**src/rtl/pwm.sv**
```systemverilog
// Button-adjustable PWM generator.
// Two push-buttons (left = dimmer, right = brighter) are synchronised,
// debounced and edge-detected. Each accepted press moves the duty by STEP.
// A free-running counter drives the output. The requested duty is copied
// into a shadow register only at the period start, so pulses never glitch.
module pwm #(
    parameter int PERIOD          = 16,
    parameter int STEP            = 2,
    parameter int DUTY_RESET      = 8,
    parameter int DEBOUNCE_CYCLES = 2
) (
    input  logic clk,
    input  logic rst,
    input  logic btn_left,
    input  logic btn_right,
    output logic pwm_out
);

    // duty spans 0..PERIOD inclusive. The counter shares that width so the
    // compare below needs no width adjustment.
    localparam int DW  = $clog2(PERIOD + 1);
    localparam int DBW = $clog2(DEBOUNCE_CYCLES + 1);

    localparam logic [DW-1:0]  LAST_CNT = DW'(PERIOD - 1);
    localparam logic [DW-1:0]  STEP_D   = DW'(STEP);
    localparam logic [DW-1:0]  PERIOD_D = DW'(PERIOD);
    localparam logic [DW:0]    PERIOD_W = (DW + 1)'(PERIOD);
    localparam logic [DW-1:0]  DUTY_D   = DW'(DUTY_RESET);
    localparam logic [DBW-1:0] DB_LAST  = DBW'(DEBOUNCE_CYCLES - 1);

    // Index 0 is the left button and index 1 is the right button.
    logic [1:0]     btn_raw;
    logic [1:0]     sync_a;
    logic [1:0]     sync_b;
    logic [1:0]     level;
    logic [1:0]     level_q;
    logic [1:0]     press;
    logic [DBW-1:0] db_cnt [2];

    logic [DW-1:0]  duty;
    logic [DW-1:0]  duty_next;
    logic [DW:0]    duty_sum;
    logic [DW-1:0]  duty_active;
    logic [DW-1:0]  cnt;

    assign btn_raw = {btn_right, btn_left};

    // Two-flop synchroniser for the asynchronous button pins.
    always_ff @(posedge clk) begin
        if (rst) begin
            sync_a <= '0;
            sync_b <= '0;
        end else begin
            sync_a <= btn_raw;
            sync_b <= sync_a;
        end
    end

    // Debounce: the debounced level follows the synchronised value only after
    // the two have disagreed for DEBOUNCE_CYCLES cycles in a row. Any
    // agreement restarts the count.
    always_ff @(posedge clk) begin
        if (rst) begin
            level     <= '0;
            level_q   <= '0;
            db_cnt[0] <= '0;
            db_cnt[1] <= '0;
        end else begin
            level_q <= level;
            for (int i = 0; i < 2; i++) begin
                if (sync_b[i] != level[i]) begin
                    if (db_cnt[i] == DB_LAST) begin
                        level[i]  <= sync_b[i];
                        db_cnt[i] <= '0;
                    end else begin
                        db_cnt[i] <= db_cnt[i] + DBW'(1);
                    end
                end else begin
                    db_cnt[i] <= '0;
                end
            end
        end
    end

    // A press is a one-cycle strobe on the rising edge of the debounced level.
    // A release produces no strobe.
    assign press = level & ~level_q;

    // Next duty: step down or up with saturation. Simultaneous presses cancel.
    always_comb begin
        duty_next = duty;
        duty_sum  = {1'b0, duty} + {1'b0, STEP_D};
        if (press[0] && !press[1]) begin
            duty_next = (duty >= STEP_D) ? (duty - STEP_D) : '0;
        end else if (press[1] && !press[0]) begin
            duty_next = (duty_sum <= PERIOD_W) ? duty_sum[DW-1:0] : PERIOD_D;
        end
    end

    // Requested duty register.
    always_ff @(posedge clk) begin
        if (rst) begin
            duty <= DUTY_D;
        end else begin
            duty <= duty_next;
        end
    end

    // Free-running period counter, shadow duty load at the wrap, and the
    // registered output. The output lags the counter by one cycle.
    always_ff @(posedge clk) begin
        if (rst) begin
            cnt         <= '0;
            duty_active <= DUTY_D;
            pwm_out     <= 1'b0;
        end else begin
            pwm_out <= (cnt < duty_active);
            if (cnt == LAST_CNT) begin
                cnt         <= '0;
                duty_active <= duty;
            end else begin
                cnt <= cnt + DW'(1);
            end
        end
    end

endmodule

```
**config.mk**
```make
export PLATFORM = ihp-sg13g2
export DESIGN_NAME = pwm
export DESIGN_NICKNAME = d
export VERILOG_FILES = /design/src/rtl/pwm.sv
export SDC_FILE = /design/constraint.sdc
export NUM_CORES = 1
export LEC_CHECK = 0
export BUFFER_PORTS_ARGS = -buffer_cell sg13g2_buf_4
export CAP_MARGIN = 10
export CORE_MARGIN = 20
export CORE_UTILIZATION = 40
export CTS_BUF_LIST = sg13g2_buf_4
export CTS_CLUSTER_DIAMETER = 30
export DETAILED_ROUTE_END_ITERATION = 8
export GPL_TIMING_DRIVEN = 0
export HOLD_SLACK_MARGIN = 0.02
export SLEW_MARGIN = 5
export SYNTH_ARGS = -nofsm -noshare
export SYNTH_HDL_FRONTEND = slang
export SYNTH_SLANG_ARGS = --single-unit
```
**constraint.sdc**
```tcl
create_clock -name clk -period 2.3 [get_ports clk]
set_clock_uncertainty 0.2 [all_clocks]
set_input_delay 0.46 -clock clk [delete_from_list [all_inputs] [get_ports clk]]
set_output_delay 0.46 -clock clk [all_outputs]
set_load 0.005 [all_outputs]
```
**ihp-sg13g2_excerpts/config.mk**
```make
# Some lines of ihp-sg13g2/config.mk
# The design's config.mk overrides what is set with ?=.
export DONT_USE_CELLS += \
sg13g2_lgcp_1 \
sg13g2_sighold \
sg13g2_slgcp_1 \
sg13g2_dfrbp_2
export IO_PLACER_V ?= Metal2
export IO_PLACER_H ?= Metal3
export MIN_ROUTING_LAYER    ?= Metal2
export MAX_ROUTING_LAYER    ?= Metal5
```
**ihp-sg13g2_excerpts/tech.lef**
```lef
# Some lines of ihp-sg13g2/lef/sg13g2_tech.lef
LAYER Metal1
  TYPE ROUTING ;
  DIRECTION HORIZONTAL ;
  PITCH 0.42 ;
  WIDTH 0.16 ;
END Metal1
LAYER Metal2
  TYPE ROUTING ;
  DIRECTION VERTICAL ;
  PITCH 0.48 ;
  WIDTH 0.20 ;
END Metal2
LAYER Metal3
  TYPE ROUTING ;
  DIRECTION HORIZONTAL ;
  PITCH 0.42 ;
  WIDTH 0.20 ;
END Metal3
LAYER Metal4
  TYPE ROUTING ;
  DIRECTION VERTICAL ;
  PITCH 0.48 ;
  WIDTH 0.20 ;
END Metal4
LAYER Metal5
  TYPE ROUTING ;
  DIRECTION HORIZONTAL ;
  PITCH 0.42 ;
  WIDTH 0.20 ;
END Metal5
# Some lines of ihp-sg13g2/lef/sg13g2_stdcell.lef
SITE CoreSite
  CLASS CORE ;
  SIZE 0.48 BY 3.78 ;
END CoreSite
```
**ihp-sg13g2_excerpts/setRC.tcl**
```tcl
# Some lines of ihp-sg13g2/setRC.tcl
# kohm/um and pF/um, for estimates until the routed wires are extracted.
set_layer_rc -layer Metal2 -resistance 2.53519E-03 -capacitance 1.69121E-04
set_layer_rc -layer Metal3 -resistance 1.54329E-03 -capacitance 1.82832E-04
set_layer_rc -layer Metal4 -resistance 6.31424E-04 -capacitance 1.66454E-04
set_layer_rc -layer Metal5 -resistance 6.84051E-04 -capacitance 8.57431E-05
set_wire_rc -signal -resistance 2.07259E-03 -capacitance 1.73072E-04
set_wire_rc -clock -resistance 2.48603E-03 -capacitance 1.44812E-04
```
**ihp-sg13g2_excerpts/cells.lib**
```liberty
/* Parts of the Liberty data used for synthesis and timing (excerpt, values as in the source). It
   holds, for a selection of cell families, the type with the most total area after synthesis of the
   first run. Some cells of the worst setup path after synthesis of the first run are included.
   Delay tables are given for some arcs of that path, cut to the rows and columns near its slews and
   loads. Other cells, attributes and tables are omitted. */
/* ihp-sg13g2/lib/sg13g2_stdcell_typ_1p20V_25C.lib */
library (sg13g2_stdcell_typ_1p20V_25C) {
  delay_model : table_lookup;
  capacitive_load_unit (1,pf);
  leakage_power_unit : "1pW";
  time_unit : "1ns";
  voltage_unit : "1V";
  input_threshold_pct_fall : 50;
  input_threshold_pct_rise : 50;
  nom_temperature : 25;
  nom_voltage : 1.2;
  output_threshold_pct_fall : 50;
  output_threshold_pct_rise : 50;
  slew_lower_threshold_pct_fall : 20;
  slew_lower_threshold_pct_rise : 20;
  slew_upper_threshold_pct_fall : 80;
  slew_upper_threshold_pct_rise : 80;
  operating_conditions (sg13g2_stdcell_typ_1p20V_25C) {
    process : 1;
    temperature : 25;
    voltage : 1.2;
  }
  lu_table_template (TIMING_DELAY_7x7ds1) {
    variable_1 : input_net_transition;
    variable_2 : total_output_net_capacitance;
  }
  cell (sg13g2_a21oi_1) {
    area : 9.072;
    cell_leakage_power : 114.477;
    pin (Y) {
      direction : "output";
      function : "!((A1*A2)+B1)";
    }
    pin (A1) {
      direction : "input";
      capacitance : 0.00301392;
    }
    pin (A2) {
      direction : "input";
      capacitance : 0.00304949;
    }
    pin (B1) {
      direction : "input";
      capacitance : 0.00287829;
    }
  }
  cell (sg13g2_buf_1) {
    area : 7.2576;
    pin (X) {
      direction : "output";
      function : "A";
      timing () {
        related_pin : "A";
        timing_sense : positive_unate;
        timing_type : combinational;
        cell_rise (TIMING_DELAY_7x7ds1) {
          index_1 ("0.0186, 0.0966, 0.174");
          index_2 ("0.0234, 0.039");
          values ( \
            "0.115315, 0.158891", \
            "0.149228, 0.192875", \
            "0.170779, 0.214343" \
          );
        }
      }
    }
    pin (A) {
      direction : "input";
      capacitance : 0.00226339;
    }
  }
  cell (sg13g2_dfrbpq_1) {
    area : 48.9888;
    cell_leakage_power : 510.516;
    pin (Q) {
      direction : "output";
      function : "IQ";
    }
    pin (CLK) {
      direction : "input";
      capacitance : 0.00276968;
    }
    pin (D) {
      direction : "input";
      capacitance : 0.00141962;
    }
    pin (RESET_B) {
      direction : "input";
      capacitance : 0.00508666;
    }
    ff (IQ,IQN) {
      clear : "RESET_B'";
      clocked_on : "CLK";
      next_state : "D";
    }
  }
  cell (sg13g2_nor2_1) {
    area : 7.2576;
    pin (Y) {
      direction : "output";
      function : "!(A+B)";
      timing () {
        related_pin : "A";
        timing_sense : negative_unate;
        timing_type : combinational;
        cell_fall (TIMING_DELAY_7x7ds1) {
          index_1 ("0.0966, 0.174");
          index_2 ("0.001, 0.0234, 0.039");
          values ( \
            "0.0514367, 0.123247, 0.160424", \
            "0.0665129, 0.158645, 0.202051" \
          );
        }
      }
    }
    pin (A) {
      direction : "input";
      capacitance : 0.00304068;
    }
    pin (B) {
      direction : "input";
      capacitance : 0.00291906;
    }
  }
  cell (sg13g2_nor2b_1) {
    area : 9.072;
    cell_leakage_power : 130.258;
    pin (Y) {
      direction : "output";
      function : "!(A+!B_N)";
    }
    pin (A) {
      direction : "input";
      capacitance : 0.00292348;
    }
    pin (B_N) {
      direction : "input";
      capacitance : 0.00226593;
    }
  }
  cell (sg13g2_o21ai_1) {
    area : 9.072;
    cell_leakage_power : 126.64;
    pin (Y) {
      direction : "output";
      function : "!((A1+A2)*B1)";
    }
    pin (A1) {
      direction : "input";
      capacitance : 0.00337155;
    }
    pin (A2) {
      direction : "input";
      capacitance : 0.0033406;
    }
    pin (B1) {
      direction : "input";
      capacitance : 0.00320963;
    }
  }
}
```
=== Cells and area after synthesis of the first run, for the excerpt's cell types ===
{| class="wikitable"
|+ Cells by type
! cell !! number !! area (sq um)
|-
| dfrbpq_1 || 26 || 1273.7
|-
| nor2b_1 || 13 || 117.9
|-
| a21oi_1 || 9 || 81.6
|-
| o21ai_1 || 8 || 72.6
|-
| nor2_1 || 7 || 50.8
|-
| buf_1 || 2 || 14.5
|-
| other types (19) || 58 || 571.5
|-
| all cells || 123 || 2182.6
|}

=== Slew, load and delay along the worst setup path after synthesis of the first run ===
No wires, ideal clock.

* Kind: input to register
* Arrival at the input port: 0.4600 ns

{| class="wikitable"
|+ Arcs
! cell !! timing arc !! edges !! input slew (ns) !! fanout !! output load (pF) !! cell delay (ns) !! arrival at the output (ns)
|-
| buf_1 || A->X || rise->rise || 0.0000 || 10 || 0.0291 || 0.1230 || 0.5830
|-
| buf_1 || A->X || rise->rise || 0.1264 || 10 || 0.0300 || 0.1760 || 0.7591
|-
| nor2_1 || A->Y || rise->fall || 0.1308 || 1 || 0.0014 || 0.0597 || 0.8187
|}

* Arrival: 0.8187 ns
* Required time: 1.9762 ns
* Setup slack: 1.1575 ns

==> results of run 1 <==
cells in the final DEF, fill, tap and decap left out:
master,instances
dfrbpq_1,26
tiehi,26
nor2b_1,13
a21oi_1,9
nor3_1,9
buf_4,9
o21ai_1,8
nor2_1,7
inv_1,7
nand2_1,7
nand3_1,6
buf_1,5
and2_1,5
nand2b_1,4
xnor2_1,4
nor4_1,4
xor2_1,2
a22oi_1,2
mux2_1,2
buf_2,1
or4_1,1
nand4_1,1
nor2_2,1
a21o_1,1
or2_1,1
and3_1,1
per-layer routing:
layer / track usage / part of all wire / vias to the layer above
Metal2: 0.08553 / 0.52 / 367
Metal4: 0 / 0.026 / 0
Metal1: - / - / 492
Metal5: 0 / 0 / -
Metal3: 0.05359 / 0.45 / 20
area by class of cell:
cell class / instances / area (um2) / share of cell area
timing repair buffer: 7 / 79.83 / 0.03159
clock inverter: 2 / 10.89 / 0.004307
inverter: 5 / 27.22 / 0.01077
multi-input combinational: 88 / 851.0 / 0.3367
sequential: 26 / 1274 / 0.5039
tie: 26 / 188.7 / 0.07466
buffer: 3 / 23.59 / 0.009332
clock buffer: 5 / 72.58 / 0.02871
registers in the layout, summed over array words and instances, names as in the netlist:
| name | count |
|---|---|
| cnt | 5 |
| db_cnt | 4 |
| duty | 4 |
| duty_active | 4 |
| level | 2 |
| level_q | 2 |
| pwm_out | 1 |
| sync_a | 2 |
| sync_b | 2 |
cells by family (layout without fill, tap and decap cells):
group                     Yosys count  in the layout  synth area share
AOI/OAI and AO/OA                  20             20           0.08642
xor gates and xnor gates            6              6           0.03990
buffers and inverters               8             22           0.02328
DFF                                26             26            0.5836
muxes                               2              2           0.01663
other                               1             26          0.003325
and+or+nand+nor                    60             60            0.2469
path summary, 6_finish.rpt:
| path | start | endpoint | slack, ns | cells after the start |
|---|---|---|---|---|
| min reg2reg | sync_a[1] | sync_b[1] | 0.06 | 1 |
| min | sync_a[1] | sync_b[1] | 0.06 | 1 |
| max reg2reg | cnt[3] | duty_active[1] | 1.09 | 4 |
| max | rst | cnt[2] | 1.01 | 6 |
worst max-delay path, cell delays in order:
cell and delay (ns):
buf_4 0.07, buf_1 0.09, buf_1 0.18, buf_1 0.13
buf_1 0.16, nor2_1 0.07
per-stage QoR:
stage               utilization  power, mW  hold slack (ns)  setup WS, ns
floorplan                     -     0.6471          0.04017         1.158
global placement         0.4847     0.6549          0.04892        0.9321
detailed placement       0.4891     0.6560          0.05350        0.7773
CTS                      0.5058     0.8371          0.06784        0.9856
global route             0.5058     0.8571          0.08063        0.9093
finish                   0.5058     0.8270          0.06467         1.014
where the power goes:
group	total, mW	switching (mW)	internal [mW]
combinational	0.0274	0.0144	0.0129
clock	0.179	0.0958	0.0830
sequential	0.621	0.00521	0.615
==> impl_metrics.ini, run 1 <==
[setup_path]
startpoint_type = input port
crit_path_end_kind = flop
criticalPathCategory = in2reg
critPathArrivalTime_ns = 1.16
cp_data_required_time_ns = 2.18
path_max_fanout = 8

[finish]
fillers = 304
fin_area_um2 = 2527
antenna_cells = 0
layout.cells.non_filler = 162
drive_gt1_frac = 0.06790
layout.nets = 166
area_growth_pct = 15.79

[sta]
final_max_slew_viol_count = 0
max_freq_ghz = 0.7774
drv_fanout = 0
layout_min_cycle_time_ns = 1.286
max_slew.worst_pin.slew_ns = 0.3314
slew_headroom = 0.8678
post-route-period-util = 0.5593
final_hold_viol_count = 0
fin_setup_tns_ns = 0
rsz0062_at_grt = false
setup_viol = 0

[synthesis]
syn-cell-area_um2 = 2183
synth-seq-area-share = 0.5836
ys.flop_type = dfrbpq_1
synth_area_per_cell_um2 = 17.75
synth_area_leaders = dfrbpq_1 (58%), nor2b_1 (5.4%), a21oi_1 (3.7%)
synthTopCellsByCount = dfrbpq_1 (26), nor2b_1 (13), a21oi_1 (9), nor3_1 (9), o21ai_1 (8)
synth_top_cell_area_share = 0.5836
synth_cell_type_count = 25
yosysWarnings = 1
ys_seq_elements = 26
synth.most_common_cell = dfrbpq_1
synth_area_leader_cell = dfrbpq_1
syn_inst = 123

[place]
dp_hpwl_mm = 1.987
place_congestion = 0.4662
port_buffers = 4
dp_cells = 155
placed_cell_area_um2 = 2444

[run]
cap_viol_max_count = 0

[detailed_routing]
drt-initial-drc-count = 32
wl_metal2_mm = 1.422
dr_wl_metal4_um = 70
metal3_length_mm = 1.246
wl_mm = 2.739
via_per_inst = 5.426
ant_nets = 0
vias = 879
first_pass_iters = 4
drc = 0
post_drt_wl_per_cell_um = 16.91

[floorplanning]
taps = 0
start_util = 0.4368
die_h_um = 113.9
die_area_um2 = 12970
design.core.area_um2 = 4997
io_pins = 5
rows = 18
die_x_um = 113.9

[pwr]
ir_drop_uv = 1850
power.density_nw_per_um2 = 327.2
leakagePower_nw = 160.0

[cts]
cts-root-buf = buf_4
cts_resized = 0
h-tree-depth = 2
clock_path_buffers = 2
clock_latency_ns = 0.20
clkTransAtPathRegs_ns = 0.05
cts.sink_count = 26
ctsHoldBuffers = 0
cts_tree = done
cts_inserted_buffers = 5
post-cts-setup-buffers = 0

[global_route]
track_usage = 0.03381
antenna_found_initial = 0
grt_max_degree = 9
grt-ovfl-total = 0
grt_first_pass_wirelength_mm = 4.766
grt_pass1_vias = 860

[hold_path]
hold_path_class = reg2reg

[outcome]
status = finished, final reports clean
No activity file was read; power rests on OpenSTA's default activity.
==> inputs of run 2 (changes only) <==
--- a/config.mk
+++ b/config.mk
@@ -5,6 +5,7 @@
 export SDC_FILE = /design/constraint.sdc
 export NUM_CORES = 1
 export LEC_CHECK = 0
+export ABC_AREA = 1
 export BUFFER_PORTS_ARGS = -buffer_cell sg13g2_buf_4
 export CAP_MARGIN = 10
 export CORE_MARGIN = 20
==> constraint.sdc (replaced) <==
create_clock -name clk -period 1.1 [get_ports clk]
set_clock_uncertainty 0.2 [all_clocks]
set_input_delay 0.22 -clock clk [delete_from_list [all_inputs] [get_ports clk]]
set_output_delay 0.22 -clock clk [all_outputs]
set_load 0.005 [all_outputs]
==> run 2 against run 1 <==
  * The run now ends with hold timing unresolved
  * Register-to-register slack worse by 1.1 ns
  * Flip-flop and latch count is the same
  * Critical path depth increased by 2
  * Sequential power is 110% higher
  * Core utilization grew 2.3 points
  * Sequential share of layout area down 1.4 points
  * Design area is 3.2% higher
  * Global-route usage hardly changed
  * Highest routed layer unchanged
==> impl_metrics.ini, run 2 <==
[global_route]
use_metal4 = 0
grt-ovfl-total = 0
track_usage = 0.03348
grt_pass1_vias = 829
grt_use_metal2 = 0.08244
busiest_layer = Metal2
use_metal3 = 0.05489
antenna_found_initial = 0
grt_max_degree = 9
grt_first_pass_wirelength_mm = 4.579

[sta]
layout_min_cycle_time_ns = 1.076
final_max_slew_viol_count = 0
setup_viol = 0
max_slew.worst_pin.slew_ns = 0.1765
final_hold_viol_count = 1
slew_headroom = 0.9296
worst_hold_slack_ns = -0.004139
drv_fanout = 0
fin_setup_tns_ns = 0
rsz0062_at_grt = true
max_freq_ghz = 0.9297
post-route-period-util = 0.9778

[floorplanning]
taps = 0
io_pins = 5
rows = 18
start_util = 0.4316
die_area_um2 = 12760
design.core.area_um2 = 4932
die_x_um = 112.9
die_h_um = 112.9

[synthesis]
syn_inst = 126
yosysWarnings = 1
ys_seq_elements = 26
synth_area_leaders = dfrbpq_1 (60%), nor2_1 (4.8%), a21oi_1 (4.7%)
synth_area_per_cell_um2 = 16.89
synthTopCellsByCount = dfrbpq_1 (26), nor2_1 (14), nand2_1 (13), inv_1 (12), a21oi_1 (11)
synth_top_cell_area_share = 0.5985
synth_cell_type_count = 22
synth.most_common_cell = dfrbpq_1
syn-cell-area_um2 = 2128
synth_area_leader_cell = dfrbpq_1
ys.flop_type = dfrbpq_1
synth-seq-area-share = 0.5985

[detailed_routing]
first_pass_iters = 4
post_drt_wl_per_cell_um = 16.53
drt-initial-drc-count = 54
ant_nets = 0
vias = 913
drc = 0
via_per_inst = 5.101
wl_mm = 2.958

[run]
cap_viol_max_count = 0

[finish]
final_cell_mix = tiehi (26), dfrbpq_1 (23), buf_1 (16)
largest_register_ff_count = 5
area_growth_pct = 22.59
drive_gt1_frac = 0.1397
final_common_cell = tiehi
fillers = 282
top_register = cnt
layout.cells.non_filler = 179
antenna_cells = 0
layout.nets = 183
regArea_um2 = 1279
multi_input_area_um2 = 749.3

[cts]
clkTransAtPathRegs_ns = 0.05
cts_inserted_buffers = 5
ctsHoldBuffers = 2
clock_latency_ns = 0.19
h-tree-depth = 2
cts-root-buf = buf_4
clock_path_buffers = 2
cts.sink_count = 26
cts_tree = done

[setup_path]
startpoint_type = flop
r2r_slack_ns = 0.02
critPathArrivalTime_ns = 0.95
r2r_end = duty[3]
crit_path_start = level[0]
ff2ff_path_depth = 8
reg2reg_from = level[0]
critPathCapture = duty[3]
criticalPathCategory = reg2reg
crit_path_end_kind = flop
path_max_fanout = 4
cp_data_required_time_ns = 0.98

[outcome]
violations = hold timing
status = finished with violations

[place]
place_congestion = 0.4822
dp_hpwl_mm = 2.112
port_buffers = 4
dp_cells = 157

[pwr]
power.density_nw_per_um2 = 696.4
ir_drop_uv = 3058
leakagePower_nw = 155.2

[hold_path]
hold_path_class = in2reg
run 2: cell count changes after synthesis, sizes merged, moves of 2 or more:
cell	previous run	this run
nor2b	13	5
mux2	2	0
buf	3	1
nor4	4	1
nor2	8	16
and2	5	2
a21oi	9	11
nand3	6	3
inv	5	16
nand2	7	19
nor3	9	6
run 2: worst min path at each step:
stage                      start      endpoint  slack [ns]  cells past startpoint
finish                       rst        cnt[2]      -0.004                      2
global route                 rst        cnt[2]       -0.01                      2
CTS                          rst        cnt[2]      -0.007                      2
detailed placement     sync_a[1]     sync_b[1]        0.05                      1
global placement       sync_a[1]     sync_b[1]        0.05                      1
floorplan           db_cnt[0][0]  db_cnt[0][0]        0.04                      1
run 2: area by class of cell:
class                   count  share of cell area
plain buffers               1            0.002782
clock buffers               5             0.02782
clock inverters             2            0.004172
inverters                  16             0.03894
multi-input cells          82              0.2872
flip-flops and latches     26              0.4903
tie cells                  26             0.07232
repair buffers             21             0.07650
run 2: metal layers:
layer | wire, um | vias up
Metal5 | 0 | -
Metal3 | 1288 | 20
Metal1 | - | 507
Metal4 | 81 | 0
Metal2 | 1587 | 386
run 2: cells by family (layout without fill, tap and decap cells):
kind of cell | count (synthesis) | after routing | share of synthesized area
compound gates | 23 | 23 | 0.1023
other cells | 1 | 26 | 0.003410
flops | 26 | 26 | 0.5985
simple gates | 55 | 55 | 0.2191
buf+inv | 17 | 45 | 0.04945
xor+xnor | 4 | 4 | 0.02728
run 2: stage by stage:
step | util | total power [mW] | hold WS (ns) | worst slack (ns) | instance area, um2
global placement | 0.4801 | 1.439 | 0.04999 | 0.02871 | 2368
floorplan | - | 1.415 | 0.04429 | 0.1267 | 2310
detailed placement | 0.4831 | 1.445 | 0.05217 | -0.03305 | 2382
global route | 0.5291 | 1.883 | -0.01306 | -0.03622 | 2609
finish | 0.5291 | 1.817 | -0.004139 | 0.02441 | 2609
CTS | 0.5066 | 1.820 | -0.007098 | 0.005551 | 2498
run 2: report_power, final:
part           internal [mW]  total (mW)  switching, mW
combinational         0.0527       0.119         0.0662
sequential              1.31        1.33         0.0199
clock                  0.173       0.368          0.195
run 2: worst max-delay path, stage by stage (launching register included):
cell and delay, ns:
dfrbpq_2 0.21, inv_4 0.03, nor2_2 0.11, nand2_2 0.09
inv_2 0.04, nand2_2 0.07, o21ai_1 0.10, nand2_1 0.07
nand2_1 0.03
run 2: what timing repair did:
action | 4_1_cts | 5_1_grt
resized for setup | 0 | 5
setup buffers | 0 | 13
setup endpoints to repair | 0 | 8
endpoints found under the hold margin | 4 | 2
==> inputs of run 3 (changes only) <==
--- a/config.mk
+++ b/config.mk
@@ -15,6 +15,8 @@
 export DETAILED_ROUTE_END_ITERATION = 8
 export GPL_TIMING_DRIVEN = 0
 export HOLD_SLACK_MARGIN = 0.02
+export RECOVER_POWER = 25
+export REMOVE_ABC_BUFFERS = 1
 export SLEW_MARGIN = 5
 export SYNTH_ARGS = -nofsm -noshare
 export SYNTH_HDL_FRONTEND = slang
==> run 3 against run 2 <==
  * The flow still finishes with violations (hold timing)
  * Die area unchanged
  * Non-clock buffer count is 6 lower
  * Fmax increased by 0.13%
  * Register-to-register slack barely moved
  * Sequential power is essentially flat
  * Worst hold slack got worse by 0.0064 ns
  * First-iteration DRC count shrank 26%
  * Design area decreased by 1.0%
  * Count of clock-buffer cells in the layout is the same
  * Critical path depth unchanged
  * Combinational power fell by 3%
  * Clock power hardly changed
  * Largest cell class unchanged
  * Largest power group unchanged
==> impl_metrics.ini, run 3 (same netlist as run 2, synthesis figures left out) <==
[place]
dp_cells = 157
pre_cts_ws_ns = -0.3918
place_congestion = 0.4642
port_buffers = 4
dp_hpwl_mm = 2.059

[detailed_routing]
post_drt_wl_per_cell_um = 16.45
drt-initial-drc-count = 40
vias = 868
wl_mm = 2.846
ant_nets = 0
drc = 0
via_per_inst = 5.017
first_pass_iters = 4

[floorplanning]
die_h_um = 112.9
die_x_um = 112.9
rows = 18
start_util = 0.4316
die_area_um2 = 12760
design.core.area_um2 = 4932
taps = 0
io_pins = 5

[global_route]
grt_max_degree = 9
grt_first_pass_wirelength_mm = 4.759
track_usage = 0.03497
grt-ovfl-total = 0
antenna_found_initial = 0
grt_pass1_vias = 835

[sta]
post-route-period-util = 0.9765
setup_viol = 0
worst_hold_slack_ns = -0.01049
fin_setup_tns_ns = 0
rsz0062_at_grt = true
setup_slack_ns = 0.02583
slew_headroom = 0.9373
drv_fanout = 0
layout_min_cycle_time_ns = 1.074
final_max_slew_viol_count = 0
max_freq_ghz = 0.9310
max_slew.worst_pin.slew_ns = 0.1572
final_hold_viol_count = 2

[cts]
cts.sink_count = 26
ctsHoldBuffers = 3
cts-root-buf = buf_4
cts_inserted_buffers = 5
clock_latency_ns = 0.19
h-tree-depth = 2
clkTransAtPathRegs_ns = 0.05
clock_path_buffers = 2
cts_tree = done

[finish]
top_register = cnt
area_growth_pct = 21.31
largest_register_ff_count = 5
fin_util = 0.5235
layout.nets = 177
drive_gt1_frac = 0.1503
final_common_cell = tiehi
layout.cells.non_filler = 173
antenna_cells = 0
final_cell_mix = tiehi (26), dfrbpq_1 (24), inv_1 (14), nor2_1 (14), nand2_1 (13)

[setup_path]
crit_path_end_kind = flop
cp_data_required_time_ns = 0.98
startpoint_type = flop
critPathArrivalTime_ns = 0.95
criticalPathCategory = reg2reg
path_max_fanout = 4

[outcome]
violations = hold timing
status = finished with violations

[hold_path]
hold_path_class = in2reg

[pwr]
power.density_nw_per_um2 = 701.4
ir_drop_uv = 4664
leakagePower_nw = 157.8

[run]
cap_viol_max_count = 0
-- run 3: changes by cell type in the layout (fill, tap and decap cells not counted), sizes merged --
cell / before / now
buf: 25 / 18
dlygate4sd3: 2 / 3
-- run 3: stage by stage --
stage,instance area [um2],power [mW]
4_1_cts,2517,1.822
3_5_place_dp,2382,1.447
3_3_place_gp,2361,1.439
6_report,2582,1.811
2_1_floorplan,2302,1.413
5_1_grt,2582,1.882
-- run 3: path summary, 6_finish.rpt --
kind                     to  slack, ns  depth (start not counted)      start
setup / recovery    duty[3]       0.03                          8   level[0]
hold / removal      duty[2]      -0.01                          2        rst
setup reg to reg    duty[3]       0.03                          8   level[0]
hold reg to reg   sync_b[1]       0.07                          1  sync_a[1]
-- run 3: per-layer routing --
layer	wire, um	GRT usage	vias to the layer above	share of wire
Metal5	0	0	-	0
Metal4	131	0	0	0.046
Metal3	1074	0.04885	23	0.38
Metal2	1640	0.09739	352	0.58
Metal1	-	-	493	-
-- run 3: what timing repair did --
action                     in CTS  in global routing
gates resized for setup         3                  4
setup endpoints to repair       9                  8
pin swaps                       0                  5
hold endpoints to repair        7                  4
setup buffers                   0                  7
-- run 3: power breakdown --
| group | internal, mW | switching [mW] | total (mW) |
|---|---|---|---|
| clock network | 0.173 | 0.193 | 0.366 |
| logic | 0.0512 | 0.0639 | 0.115 |
| registers | 1.31 | 0.0207 | 1.33 |
-- run 3: critical path, cell delays in order (launching register included) --
cell      delay (ns)
dfrbpq_2        0.21
inv_4           0.03
nor2_2          0.11
nand2_2         0.09
inv_2           0.05
nand2_2         0.06
o21ai_1         0.11
nand2_1         0.06
nand2_1         0.04
-- run 3: area by class of cell --
class                      instances  area (um2)
clock inverter                     2       10.89
inverter                          16       101.6
sequential                        26        1277
multi-input combinational         82       749.3
tie                               26       188.7
timing repair buffer              16       181.4
clock buffer                       5       72.58
fill                             280        2350
